File: src/rtl/alarm_pkg.sv
`default_nettype none
// ============================================================================
// Module  : alarm_pkg
// Brief   : Shared widths, time limits, state encoding and helpers for the
//           alarm controller and its countdown sub-block.
// Revision: 1.0 - initial release
// ============================================================================
package alarm_pkg;

  // Time-of-day field widths as delivered by the time counter
  localparam int SEC_W  = 6;
  localparam int MIN_W  = 6;
  localparam int HRS_W  = 5;

  // Largest legal hour / minute values
  localparam int HRS_MAX = 23;
  localparam int MIN_MAX = 59;

  // Counter widths: snooze duration (1..511), ring duration (1..255),
  // snoozes used per alarm event (0..7)
  localparam int SNZ_W  = 9;
  localparam int RING_W = 8;
  localparam int USED_W = 3;

  // Externally visible state encoding
  typedef enum logic [1:0] {
    ST_IDLE    = 2'd0,
    ST_ARMED   = 2'd1,
    ST_RINGING = 2'd2,
    ST_SNOOZE  = 2'd3
  } alarm_state_e;

  // True when an hour/minute pair is a legal time of day
  function automatic logic time_valid(input logic [HRS_W-1:0] h,
                                      input logic [MIN_W-1:0] m);
    return (h <= HRS_W'(HRS_MAX)) && (m <= MIN_W'(MIN_MAX));
  endfunction

endpackage
`default_nettype wire

File: src/rtl/alarm_countdown.sv
`default_nettype none
// ============================================================================
// Module  : alarm_countdown
// Brief   : Loadable down-counter with clear, enable and zero flag. Used for
//           both the ringing timeout and the snooze interval.
// Revision: 1.0 - initial release
// ============================================================================
module alarm_countdown #(
  parameter int WIDTH = 8
) (
  input  logic             clk_1Hz,
  input  logic             reset,
  input  logic             clr_i,
  input  logic             load_i,
  input  logic [WIDTH-1:0] load_val_i,
  input  logic             en_i,
  output logic [WIDTH-1:0] count_o,
  output logic             zero_o
);

  logic [WIDTH-1:0] count_q;
  logic [WIDTH-1:0] count_d;

  // Next count: clear beats load, load beats decrement; holds at zero
  always_comb begin
    count_d = count_q;
    if (clr_i) begin
      count_d = '0;
    end else if (load_i) begin
      count_d = load_val_i;
    end else if (en_i && (count_q != '0)) begin
      count_d = count_q - WIDTH'(1);
    end
  end

  // Count register, cleared asynchronously
  always_ff @(posedge clk_1Hz or posedge reset) begin
    if (reset) begin
      count_q <= '0;
    end else begin
      count_q <= count_d;
    end
  end

  assign count_o = count_q;
  assign zero_o  = (count_q == '0);

endmodule
`default_nettype wire

File: src/rtl/alarm_ctrl.sv
`default_nettype none
// ============================================================================
// Module  : alarm_ctrl
// Brief   : Alarm clock controller. Stores an alarm time, rings the buzzer
//           when the time of day matches, auto-silences after RING_SECS and
//           optionally supports a limited number of snoozes.
// Config  : define ALARM_SNOOZE_EN to build the snooze feature; without it
//           the snooze input is ignored and snooze_left is tied to zero.
// Revision: 1.0 - initial release
// ============================================================================
module alarm_ctrl
  import alarm_pkg::*;
#(
  parameter int SNOOZE_SECS = 300,
  parameter int RING_SECS   = 60,
  parameter int MAX_SNOOZES = 3
) (
  input  logic             clk_1Hz,
  input  logic             reset,
  input  logic [SEC_W-1:0] sec,
  input  logic [MIN_W-1:0] min,
  input  logic [HRS_W-1:0] hrs,
  input  logic [HRS_W-1:0] set_hrs,
  input  logic [MIN_W-1:0] set_min,
  input  logic             set_load,
  input  logic             arm,
  input  logic             disarm,
  input  logic             stop,
  input  logic             snooze,
  output logic             buzzer,
  output logic [1:0]       alarm_state,
  output logic             alarm_hit,
  output logic [SNZ_W-1:0] snooze_left
);

  localparam logic [RING_W-1:0] RING_LOAD = RING_W'(RING_SECS);

  alarm_state_e     state_q;
  alarm_state_e     state_d;
  logic             alarm_hit_q;
  logic             alarm_hit_d;
  logic [HRS_W-1:0] alm_hrs_q;
  logic [MIN_W-1:0] alm_min_q;
  logic             match;

  logic              ring_load;
  logic              ring_clr;
  logic              ring_en;
  logic [RING_W-1:0] ring_count;
  logic              ring_zero;
  logic              ring_done;

`ifdef ALARM_SNOOZE_EN
  localparam logic [SNZ_W-1:0]  SNZ_LOAD = SNZ_W'(SNOOZE_SECS);
  localparam logic [USED_W-1:0] USED_MAX = USED_W'(MAX_SNOOZES);

  logic              snz_load;
  logic              snz_clr;
  logic              snz_en;
  logic [SNZ_W-1:0]  snz_count;
  logic              snz_zero;
  logic              snz_done;
  logic              snooze_ok;
  logic [USED_W-1:0] snoozes_used_q;
  logic [USED_W-1:0] snoozes_used_d;
`endif

  // Alarm fires only at the top of the matching minute
  assign match = (hrs == alm_hrs_q) && (min == alm_min_q) && (sec == '0);

  // The count==0 term covers a count that somehow never reached one
  assign ring_done = (ring_count == RING_W'(1)) || ring_zero;

  alarm_countdown #(
    .WIDTH (RING_W)
  ) u_ring_cnt (
    .clk_1Hz    (clk_1Hz),
    .reset      (reset),
    .clr_i      (ring_clr),
    .load_i     (ring_load),
    .load_val_i (RING_LOAD),
    .en_i       (ring_en),
    .count_o    (ring_count),
    .zero_o     (ring_zero)
  );

`ifdef ALARM_SNOOZE_EN
  assign snooze_ok = snooze && (snoozes_used_q < USED_MAX);
  assign snz_done  = (snz_count == SNZ_W'(1)) || snz_zero;

  alarm_countdown #(
    .WIDTH (SNZ_W)
  ) u_snz_cnt (
    .clk_1Hz    (clk_1Hz),
    .reset      (reset),
    .clr_i      (snz_clr),
    .load_i     (snz_load),
    .load_val_i (SNZ_LOAD),
    .en_i       (snz_en),
    .count_o    (snz_count),
    .zero_o     (snz_zero)
  );

  assign snooze_left = (state_q == ST_SNOOZE) ? snz_count : '0;

  // Snoozes consumed during the current alarm event
  always_ff @(posedge clk_1Hz or posedge reset) begin
    if (reset) begin
      snoozes_used_q <= '0;
    end else begin
      snoozes_used_q <= snoozes_used_d;
    end
  end
`else
  // Snooze feature absent: input and snooze parameters have no effect
  logic unused_snooze;
  assign unused_snooze = ^{snooze, SNZ_W'(SNOOZE_SECS), USED_W'(MAX_SNOOZES)};
  assign snooze_left   = '0;
`endif

  // Alarm time registers; out-of-range load requests are dropped
  always_ff @(posedge clk_1Hz or posedge reset) begin
    if (reset) begin
      alm_hrs_q <= '0;
      alm_min_q <= '0;
    end else if (set_load && time_valid(set_hrs, set_min)) begin
      alm_hrs_q <= set_hrs;
      alm_min_q <= set_min;
    end
  end

  // State and hit-pulse registers
  always_ff @(posedge clk_1Hz or posedge reset) begin
    if (reset) begin
      state_q     <= ST_IDLE;
      alarm_hit_q <= 1'b0;
    end else begin
      state_q     <= state_d;
      alarm_hit_q <= alarm_hit_d;
    end
  end

  // Next state and counter controls; priority disarm > stop > snooze > arm >
  // match > timeouts
  always_comb begin
    state_d     = state_q;
    alarm_hit_d = 1'b0;
    ring_load   = 1'b0;
    ring_clr    = 1'b0;
    ring_en     = 1'b0;
`ifdef ALARM_SNOOZE_EN
    snz_load       = 1'b0;
    snz_clr        = 1'b0;
    snz_en         = 1'b0;
    snoozes_used_d = snoozes_used_q;
`endif
    case (state_q)
      ST_IDLE: begin
        if (!disarm && arm) begin
          state_d = ST_ARMED;
        end
      end
      ST_ARMED: begin
        if (disarm) begin
          state_d = ST_IDLE;
        end else if (match) begin
          state_d     = ST_RINGING;
          alarm_hit_d = 1'b1;
          ring_load   = 1'b1;
`ifdef ALARM_SNOOZE_EN
          snoozes_used_d = '0;
`endif
        end
      end
      ST_RINGING: begin
        if (disarm) begin
          state_d  = ST_IDLE;
          ring_clr = 1'b1;
`ifdef ALARM_SNOOZE_EN
          snoozes_used_d = '0;
`endif
        end else if (stop) begin
          state_d  = ST_ARMED;
          ring_clr = 1'b1;
`ifdef ALARM_SNOOZE_EN
          snoozes_used_d = '0;
        end else if (snooze_ok) begin
          state_d        = ST_SNOOZE;
          ring_clr       = 1'b1;
          snz_load       = 1'b1;
          snoozes_used_d = snoozes_used_q + USED_W'(1);
`endif
        end else if (ring_done) begin
          // Auto-silence: stay armed for the next day
          state_d  = ST_ARMED;
          ring_clr = 1'b1;
        end else begin
          ring_en = 1'b1;
        end
      end
`ifdef ALARM_SNOOZE_EN
      ST_SNOOZE: begin
        if (disarm) begin
          state_d        = ST_IDLE;
          snz_clr        = 1'b1;
          snoozes_used_d = '0;
        end else if (stop) begin
          state_d        = ST_ARMED;
          snz_clr        = 1'b1;
          snoozes_used_d = '0;
        end else if (snz_done) begin
          // Resume ringing with a fresh ring period, no hit pulse
          state_d   = ST_RINGING;
          snz_clr   = 1'b1;
          ring_load = 1'b1;
        end else begin
          snz_en = 1'b1;
        end
      end
`endif
      default: begin
        state_d = ST_IDLE;
      end
    endcase
  end

  assign buzzer      = (state_q == ST_RINGING);
  assign alarm_state = state_q;
  assign alarm_hit   = alarm_hit_q;

endmodule
`default_nettype wire

File: config.mk
export PLATFORM = ihp-sg13g2
export DESIGN_NAME = alarm_ctrl
export DESIGN_NICKNAME = d
export VERILOG_FILES = /design/src/rtl/alarm_pkg.sv /design/src/rtl/alarm_countdown.sv /design/src/rtl/alarm_ctrl.sv
export SDC_FILE = /design/constraint.sdc
export NUM_CORES = 1
export LEC_CHECK = 0
export ABC_AREA = 1
export BUFFER_PORTS_ARGS = -buffer_cell sg13g2_buf_1
export CAP_MARGIN = 15
export CORE_ASPECT_RATIO = 1.4
export CORE_MARGIN = 22
export CORE_UTILIZATION = 28
export DETAILED_ROUTE_END_ITERATION = 7
export PLACE_DENSITY_LB_ADDON = 0.3
export SETUP_SLACK_MARGIN = 0.15
export SYNTH_ARGS = -nofsm -noshare
export SYNTH_HDL_FRONTEND = slang
export SYNTH_SLANG_ARGS = --single-unit
File: constraint.sdc
create_clock -name clk_1Hz -period 1.1 [get_ports clk_1Hz]
set_input_delay 0.11 -clock clk_1Hz [delete_from_list [all_inputs] [get_ports clk_1Hz]]
set_output_delay 0.11 -clock clk_1Hz [all_outputs]
set_load 0.02 [all_outputs]
==> results of run 1 <==
## final cells by class
cell class                 instances  area [um^2]  area share
multi-input combinational        121         1170       0.379
clock inverter                     2         10.9     0.00352
timing repair buffer              63          517       0.167
inverter                          24          149      0.0481
tie                                9         65.3      0.0211
sequential                        22         1100       0.355
clock buffer                       6         79.8      0.0258
## placed cells by master, fill, tap and decap left out
cell type,n
a21o_1,1
a21oi_1,5
a22oi_1,1
and2_1,2
and3_1,1
buf_1,55
buf_2,6
buf_4,5
buf_8,3
dfrbpq_1,10
dfrbpq_2,12
inv_1,16
inv_2,10
mux2_1,3
nand2_1,32
nand2_2,16
nand2b_1,7
nand3_1,8
nand4_1,3
nor2_1,11
nor2_2,9
nor2b_1,1
nor2b_2,1
nor3_1,3
nor4_1,1
nor4_2,1
o21ai_1,6
tielo,9
xnor2_1,5
xor2_1,4
## final timing paths
path	start	to	slack, ps
min in group asynchronous	reset	alarm_hit	250
worst max-delay path	alm_min_q[3]	alarm_state[0]	20
max in group asynchronous	reset	alm_hrs_q[2]	560
worst max register to register	alm_min_q[3]	alarm_state[0]	20
worst min-delay path	set_hrs[0]	alm_hrs_q[0]	90
worst min register to register	alm_min_q[5]	alm_min_q[5]	310
## flip-flops by register name (all words and copies together) (netlist names)
register            flops
alarm_state             2
alarm_hit               1
alm_min_q               6
u_ring_cnt.count_o      8
alm_hrs_q               5
## critical path, stage by stage (launching register included)
cell      delay (ps)
dfrbpq_2         200
inv_2             30
nand2_1           50
nand2_2           60
nor2_2            50
nand2_2           50
nor2b_2           60
buf_1             70
buf_1             70
buf_1             70
buf_1             70
buf_2             70
nand2_2           50
nand2_2           30
o21ai_1           40
## power by group through the flow
stage / Combinational, W / Sequential, W / Clock, W
6_report: 0.000228 / 0.00118 / 0.000368
5_1_grt: 0.000257 / 0.00118 / 0.000414
4_1_cts: 0.000212 / 0.00117 / 0.000390
3_5_place_dp: 0.000200 / 0.00118 / 0
3_3_place_gp: 0.000198 / 0.00118 / 0
2_1_floorplan: 0.000143 / 0.00118 / 0
## per-layer routing
layer / global-route usage / part of all wire / vias up
Metal5: 0 / 0 / -
Metal4: 0 / 0.0083 / 0
Metal3: 0.0571 / 0.39 / 12
Metal2: 0.107 / 0.60 / 475
Metal1: - / - / 689
## per-stage QoR
step                instances  hold slack [ps]  worst slack [ps]   util  instance area, um^2
finish                    247             92.2              24.6  0.357                 3100
global placement          228              282              3.08  0.324                 2820
global route              247             92.8             -84.7  0.357                 3100
floorplan                 188              224               174      -                 2530
CTS                       244             87.8              5.94  0.347                 3010
detailed placement        228              292             -23.2  0.324                 2820
## synth_stat cells, types with 5 or more instances
library cell	count	area, um^2
nor2_2	5	54.4
inv_1	15	81.6
xnor2_1	5	72.6
nand3_1	8	72.6
nand2_2	5	54.4
nand2b_1	7	63.5
nor2_1	15	109
a21oi_1	5	45.4
inv_2	9	65.3
dfrbpq_1	22	1080
buf_1	9	65.3
nand2_1	43	312
o21ai_1	6	54.4
## logic make-up (layout without fill, tap and decap cells)
kind of cell / Yosys count / after routing / synth area share
other: 1 / 9 / 0.00294
DFF: 22 / 22 / 0.436
and+or+nand+nor: 96 / 96 / 0.328
buffers and inverters: 36 / 95 / 0.107
muxes: 3 / 3 / 0.0220
AOI/OAI and AO/OA: 13 / 13 / 0.0499
xor gates and xnor gates: 9 / 9 / 0.0529
## repair_timing
item	CTS	global route
resized for setup	11	22
setup buffers	8	3
pin swaps	6	8
setup endpoints to repair	11	12
cloned	0	0
==> reports/qor.yml, run 1 <==
die:
  core_area_um2: 8680
  ioPinCount: 48
  num_tap_cells: 0
  start_util: 0.284
  die_y_um: 155
  rows: 29
  die_area_um2: 19100
  die_width_um: 123
clock_network:
  cts_made_buffers: 5
  cts_buffer_depth: 2
  cts_sinks: 22
  clk_latency_ps: 190
  cts_hold_buffers: 0
  path_clk_slew_ps: 50
  cts_root_buffer: "buf_4"
  cts_tree: "done"
  htree_levels: 2
power:
  power_frac_comb: 0.128
  vdd_ir_drop_max_mv: 5.87
  cellPowerDensity_nw_per_um2: 574
  swShare: 0.188
  power.leakage_nw: 356
  p_sw_w: 0.000334
  power_frac_seq: 0.664
  internal_power_w: 0.00144
  power.total_w: 0.00178
  clock_power_share: 0.207
detailed_routing:
  metal4_length_um: 44
  avgViaCountPerCell: 4.76
  wl_metal2_um: 3190
  antenna_left: 0
  wl_per_cell_um: 21.4
  drt_iter0_drc: 71
  first_pass_iters: 4
  metal3_length_um: 2060
  finalWirelength_um: 5300
  drcViolationCount: 0
  vias: 1176
setup_path:
  crit_fanout: 3
  worstSetupEndpointType: "register"
  cp-start-kind: "register"
  worst-setup-path-type: "reg -> reg"
  r2r.worst_path.cells: 14
  arrival_ps: 1160
  required_ps: 1180
layout:
  fin_nets: 281
  drive_above_1_share: 0.255
  fillers: 595
  syn2layout_area_growth_pct: 25.3
  antennaDiodeCount: 0
grt:
  grt_antenna_before_repair: 0
  grt_overflow_total: 0
  grt_pass1_wl_um: 8050
  grt_max_degree: 9
  gr-usage-all-layers: 0.0392
  grt_pass1_vias: 1274
hold_path:
  hold_depth: 3
  min_path_type: "in -> reg"
place:
  globalplace.congestion: 0.515
  io_buffers: 37
  dpl.hpwl_um: 4230
sta:
  rsz0062_at_grt: "true"
  hold_viol: 0
  fmax_mhz: 930
  setup_violations: 0
  drv_fanout: 0
  fin_worst_skew_ps: 5.39
  drv_slew: 0
  period_share: 0.978
  max_slew.worst_pin.slew_ps: 215
  fin_tns_setup_ps: 0
  fin_crit_ps: 1080
  max_slew_margin: 0.914
yosys:
  syn_avg_cell_area_um2: 13.7
  synth_seq_cells: 22
  syn-cell-area_um2: 2470
  yosysSeqAreaShare: 0.436
  ys_types: 28
  yosys_warnings: 1
  synth_ff_type: "dfrbpq_1"
  syn_inst: 180
run:
  cap_violations: 0
status:
  status: "completed"
No activity file was read; power rests on OpenSTA's default activity.
==> run 2, diff against run 1 <==
==> constraint.sdc (replaced) <==
create_clock -name clk_1Hz -period 1.1 [get_ports clk_1Hz]
set_input_delay 0.11 -clock clk_1Hz [delete_from_list [all_inputs] [get_ports clk_1Hz]]
set_output_delay 0.11 -clock clk_1Hz [all_outputs]
set_load 0.05 [all_outputs]
==> run 2 against run 1 <==
Via count increased by 4.3%; die area stayed put; final area grew 2.6%; clock power shrank 1%; register-to-register slack is essentially flat; non-clock buffer count is 8 higher; fmax is 1.3% higher; largest cell class unchanged.
==> reports/qor.yml, run 2 (synthesized netlist as in run 1, its figures left out) <==
power:
  internal_power_w: 0.00145
  cellPowerDensity_nw_per_um2: 569
  swShare: 0.196
  p_sw_w: 0.000355
  power.leakage_nw: 350
  power_frac_seq: 0.650
  clock_power_share: 0.201
  power_frac_comb: 0.148
  vdd_ir_drop_max_mv: 6.60
die:
  num_tap_cells: 0
  die_y_um: 155
  ioPinCount: 48
  die_area_um2: 19100
  start_util: 0.284
  die_width_um: 123
  core_area_um2: 8680
  rows: 29
setup_path:
  arrival_ps: 1140
  worstSetupEndpointType: "register"
  r2r.worst_path.cells: 10
  worst-setup-path-type: "reg -> reg"
  cp-start-kind: "register"
  r2r_slack_ps: 40
  required_ps: 1180
  timing.rr.end: "u_ring_cnt.count_o[4]"
  reg2reg_from: "alm_min_q[5]"
  crit_fanout: 6
sta:
  max_slew_margin: 0.904
  fin_ws_ps: 38.1
  fmax_mhz: 942
  drv_fanout: 0
  period_share: 0.965
  fin_crit_ps: 1060
  max_slew.worst_pin.slew_ps: 241
  drv_slew: 0
  rsz0062_at_grt: "true"
  setup_violations: 0
  hold_viol: 0
  fin_worst_skew_ps: 5.38
  hold_ws_ps: 94.2
place:
  dp_slack_ps: -65.8
  globalplace.congestion: 0.515
  io_buffers: 37
  dpl.hpwl_um: 4310
detailed_routing:
  drcViolationCount: 0
  finalWirelength_um: 5200
  vias: 1226
  wl_per_cell_um: 20.4
  first_pass_iters: 4
  antenna_left: 0
  avgViaCountPerCell: 4.81
  drt_iter0_drc: 49
layout:
  largest_reg_flops: 8
  antennaDiodeCount: 0
  fin_nets: 289
  mostFrequentLayoutCells: "buf_1, nand2_1, nand2_2, inv_1, dfrbpq_1"
  multi_input_area_um2: 1200
  seq_area_um2: 1090
  layout_commonest_cell: "buf_1"
  drive_above_1_share: 0.259
  syn2layout_area_growth_pct: 28.6
  final_util: 0.366
  fillers: 611
run:
  cap_violations: 0
clock_network:
  cts_made_buffers: 5
  htree_levels: 2
  cts_tree: "done"
  path_clk_slew_ps: 50
  cts_root_buffer: "buf_4"
  cts_sinks: 22
  cts_buffer_depth: 2
  clk_latency_ps: 190
status:
  status: "completed"
grt:
  grt_pass1_wl_um: 7980
  grt_overflow_total: 0
  grt_antenna_before_repair: 0
  gr-usage-all-layers: 0.0389
  grt_max_degree: 9
  grt_pass1_vias: 1306
hold_path:
  min_path_type: "in -> reg"
  min_from: "set_hrs[0]"
  holdPathEnd: "alm_hrs_q[0]"
  hold_depth: 3
-- run 2: worst max-delay path by stage --
stage                                       end      startpoint  slack (ps)
after floorplan           u_ring_cnt.count_o[3]  alarm_state[1]           6
after global placement    u_ring_cnt.count_o[2]          hrs[0]         -50
after detailed placement  u_ring_cnt.count_o[2]          hrs[0]         -70
after CTS                 u_ring_cnt.count_o[2]    alm_min_q[5]          20
after global routing      u_ring_cnt.count_o[3]    alm_hrs_q[4]         -60
final                     u_ring_cnt.count_o[4]    alm_min_q[5]          40
-- run 2: worst max-delay path: stages, from the launching register on --
cell,delay (ps)
dfrbpq_2,200
nand2b_1,80
nand2_2,50
nor2_2,60
nor2b_2,120
nand3_1,110
buf_2,130
buf_8,90
nand2_2,30
nand2_2,50
nand2_1,30
-- run 2: what timing repair did --
item,in CTS,in global routing
pin swaps,5,8
endpoints found under the setup margin,11,10
gates resized for setup,19,16
hold buffers,0,0
setup buffers,3,4
-- run 2: area by class of cell --
cell class,instances,area share
Clock buffer,6,0.0251
Clock inverter,2,0.00343
Inverter,24,0.0480
Multi-Input combinational cell,121,0.377
Sequential cell,22,0.345
Tie cell,9,0.0206
Timing Repair Buffer,71,0.182
-- run 2: metrics by stage --
| step | total power [W] | cell area (um^2) | instances | TNS [ps] |
|---|---|---|---|---|
| detailed placement | 0.00143 | 2900 | 240 | -317 |
| CTS | 0.00181 | 3100 | 251 | 0 |
| floorplan | 0.00134 | 2530 | 188 | 0 |
| global placement | 0.00142 | 2900 | 240 | -265 |
| global route | 0.00189 | 3180 | 255 | -382 |
| finish | 0.00181 | 3180 | 255 | 0 |
-- run 2: power groups by stage --
stage / Sequential, W / Clock [W] / Combinational, W
finish: 0.00118 / 0.000364 / 0.000268
global placement: 0.00118 / 0 / 0.000243
CTS: 0.00117 / 0.000385 / 0.000257
detailed placement: 0.00118 / 0 / 0.000246
global route: 0.00118 / 0.000410 / 0.000299
floorplan: 0.00118 / 0 / 0.000161
-- run 2: layer usage --
metal	routed length, um	up-vias	track usage
Metal1	-	708	-
Metal3	2080	2	0.0573
Metal4	4	0	0
Metal5	0	-	0
Metal2	3110	516	0.105
==> run 3, diff against run 2 <==
- ABC_AREA: 1 -> unset
- MAX_ROUTING_LAYER: unset -> Metal4
==> run 3 against run 2 <==
Register-to-register slack got worse by 20 ps; critical path depth shrank 3; largest cell class is now sequential cells; non-clock buffer count down 6; clock power shrank 4%; utilization is 0.37 points higher; die area fell by 7.8%; flip-flop and latch count did not move; synthesized cell count fell by 29%.
==> reports/qor.yml, run 3 <==
status:
  status: "completed"
detailed_routing:
  drt_iter0_drc: 44
  wl_per_cell_um: 23.7
  finalWirelength_um: 4670
  drcViolationCount: 0
  vias: 1043
  avgViaCountPerCell: 5.29
  first_pass_iters: 4
  antenna_left: 0
sta:
  drv_slew: 0
  drv_fanout: 0
  period_share: 0.981
  max_slew.worst_pin.slew_ps: 220
  fmax_mhz: 927
  fin_ws_ps: 21.3
  fin_worst_skew_ps: 2.95
  fin_crit_ps: 1080
  max_slew_margin: 0.912
  hold_viol: 0
  rsz0062_at_grt: "true"
  setup_violations: 0
power:
  p_sw_w: 0.000309
  power.total_w: 0.00173
  power.leakage_nw: 307
  power_frac_seq: 0.673
  vdd_ir_drop_max_mv: 3.52
  swShare: 0.179
  cellPowerDensity_nw_per_um2: 617
  power_frac_comb: 0.125
  clock_power_share: 0.201
  internal_power_w: 0.00142
grt:
  metal4_usage: 0
  grt_pass1_wl_um: 7210
  gr-usage-all-layers: 0.0535
  globalRoutemetal3Util: 0.0605
  grt_overflow_total: 0
  gr-usage-metal2: 0.0975
  top_usage_layer: "Metal2"
  grt_antenna_before_repair: 0
  grt_pass1_vias: 1118
  grt_max_degree: 9
layout:
  finalInstanceArea_um2: 2810
  fin_nets: 232
  drive_above_1_share: 0.127
  mostFrequentLayoutCells: "buf_1, dfrbpq_1, nor2_1, xor2_1, o21ai_1"
  layout_commonest_cell: "buf_1"
  antennaDiodeCount: 0
  seq_area_um2: 1090
  syn2layout_area_growth_pct: 28.1
  fillers: 513
  largest_reg_flops: 8
  multi_input_area_um2: 1040
setup_path:
  worstSetupEndpointType: "register"
  cp-start-kind: "register"
  required_ps: 1170
  worst-setup-path-type: "reg -> reg"
  crit_fanout: 8
  arrival_ps: 1150
  r2r_slack_ps: 20
yosys:
  synth_ff_type: "dfrbpq_1"
  yosysSeqAreaShare: 0.492
  synthTopCellsByArea: "dfrbpq_1, mux2_1, xor2_1"
  synth_seq_cells: 22
  ys_types: 28
  yosysMostFrequentCell: "dfrbpq_1"
  yosys.area.top_type: "dfrbpq_1"
  syn-cell-area_um2: 2190
  yosysTopAreaCellShare: 0.492
  syn_inst: 128
  syn_avg_cell_area_um2: 17.1
  ys_top_cells_by_count: "dfrbpq_1, nor2_1, xor2_1"
  yosys_warnings: 1
die:
  rows: 27
  ioPinCount: 48
  num_tap_cells: 0
  die_width_um: 119
  core_area_um2: 7590
  start_util: 0.288
  die_y_um: 149
  die_area_um2: 17700
clock_network:
  cts_sinks: 22
  cts_root_buffer: "buf_4"
  clk_latency_ps: 190
  cts_made_buffers: 5
  path_clk_slew_ps: 40
  cts_hold_buffers: 0
  cts_buffer_depth: 2
  cts_tree: "done"
  htree_levels: 2
hold_path:
  min_path_type: "in -> reg"
place:
  dp_slack_ps: -60.1
  dpl_cell_area_um2: 2670
  io_buffers: 37
  globalplace.congestion: 0.716
  dpl.hpwl_um: 3920
run:
  cap_violations: 0
-- run 3: changes by cell type after synthesis, moves of 6 or more --
cell / change
inv_1: -10
inv_2: -9
mux2_1: +6
nand2_1: -38
nand3_1: -8
xor2_1: +7
-- run 3: metal layers --
metal   wire [um]  vias up
Metal3       2030        8
Metal2       2610      450
Metal4         27        0
Metal1          -      585
Metal5          0        -
-- run 3: cell families after synthesis --
kind of cell	Yosys count	share of synthesized area
xor+xnor	11	0.0729
buf+inv	16	0.0522
compound gates	19	0.0894
flops	22	0.492
simple gates	49	0.206
mux	10	0.0837
other cells	1	0.00331
-- run 3: metrics by stage --
stage,hold WS (ps),util,std cells,setup TNS (ps)
floorplan,166,-,136,0
global placement,284,0.351,187,-142
detailed placement,288,0.351,187,-347
CTS,97.8,0.368,196,-0.955
global route,87.9,0.369,197,-400
finish,104,0.369,197,0
-- run 3: power by group through the flow --
stage          logic (W)  clock network [W]  registers, W
2_1_floorplan   0.000134                  0       0.00117
3_3_place_gp    0.000204                  0       0.00118
3_5_place_dp    0.000205                  0       0.00118
4_1_cts         0.000218           0.000359       0.00116
5_1_grt         0.000236           0.000391       0.00117
6_report        0.000217           0.000349       0.00117
-- run 3: repair_timing --
item / CTS / global route
resized for setup: 5 / 1
pin swaps: 9 / 2
setup buffers: 2 / 1
endpoints found under the setup margin: 12 / 13
-- run 3: cell type report --
| type | instances | share of cell area |
|---|---|---|
| Inverter | 5 | 0.0116 |
| Clock buffer | 5 | 0.0259 |
| Timing Repair Buffer | 65 | 0.177 |
| Sequential cell | 22 | 0.387 |
| Tie cell | 9 | 0.0233 |
| Multi-Input combinational cell | 89 | 0.371 |
| Clock inverter | 2 | 0.00388 |
-- run 3: worst paths after layout --
path                                               to                   from  cells after the start
max in group asynchronous                alm_min_q[1]                  reset                      3
min in group asynchronous                alm_hrs_q[1]                  reset                      2
worst max register to register  u_ring_cnt.count_o[3]           alm_hrs_q[0]                      7
worst max-delay path            u_ring_cnt.count_o[3]           alm_hrs_q[0]                      7
worst min register to register  u_ring_cnt.count_o[7]  u_ring_cnt.count_o[7]                      2
worst min-delay path                     alm_hrs_q[2]             set_hrs[2]                      2
-- run 3: worst max-delay path, cell delays in order, from the launching register on --
cell      delay, ps
dfrbpq_2        190
xor2_1          100
nor4_2          150
nand4_1         120
buf_2           110
nor3_2          110
buf_8           110
nand2b_1         70
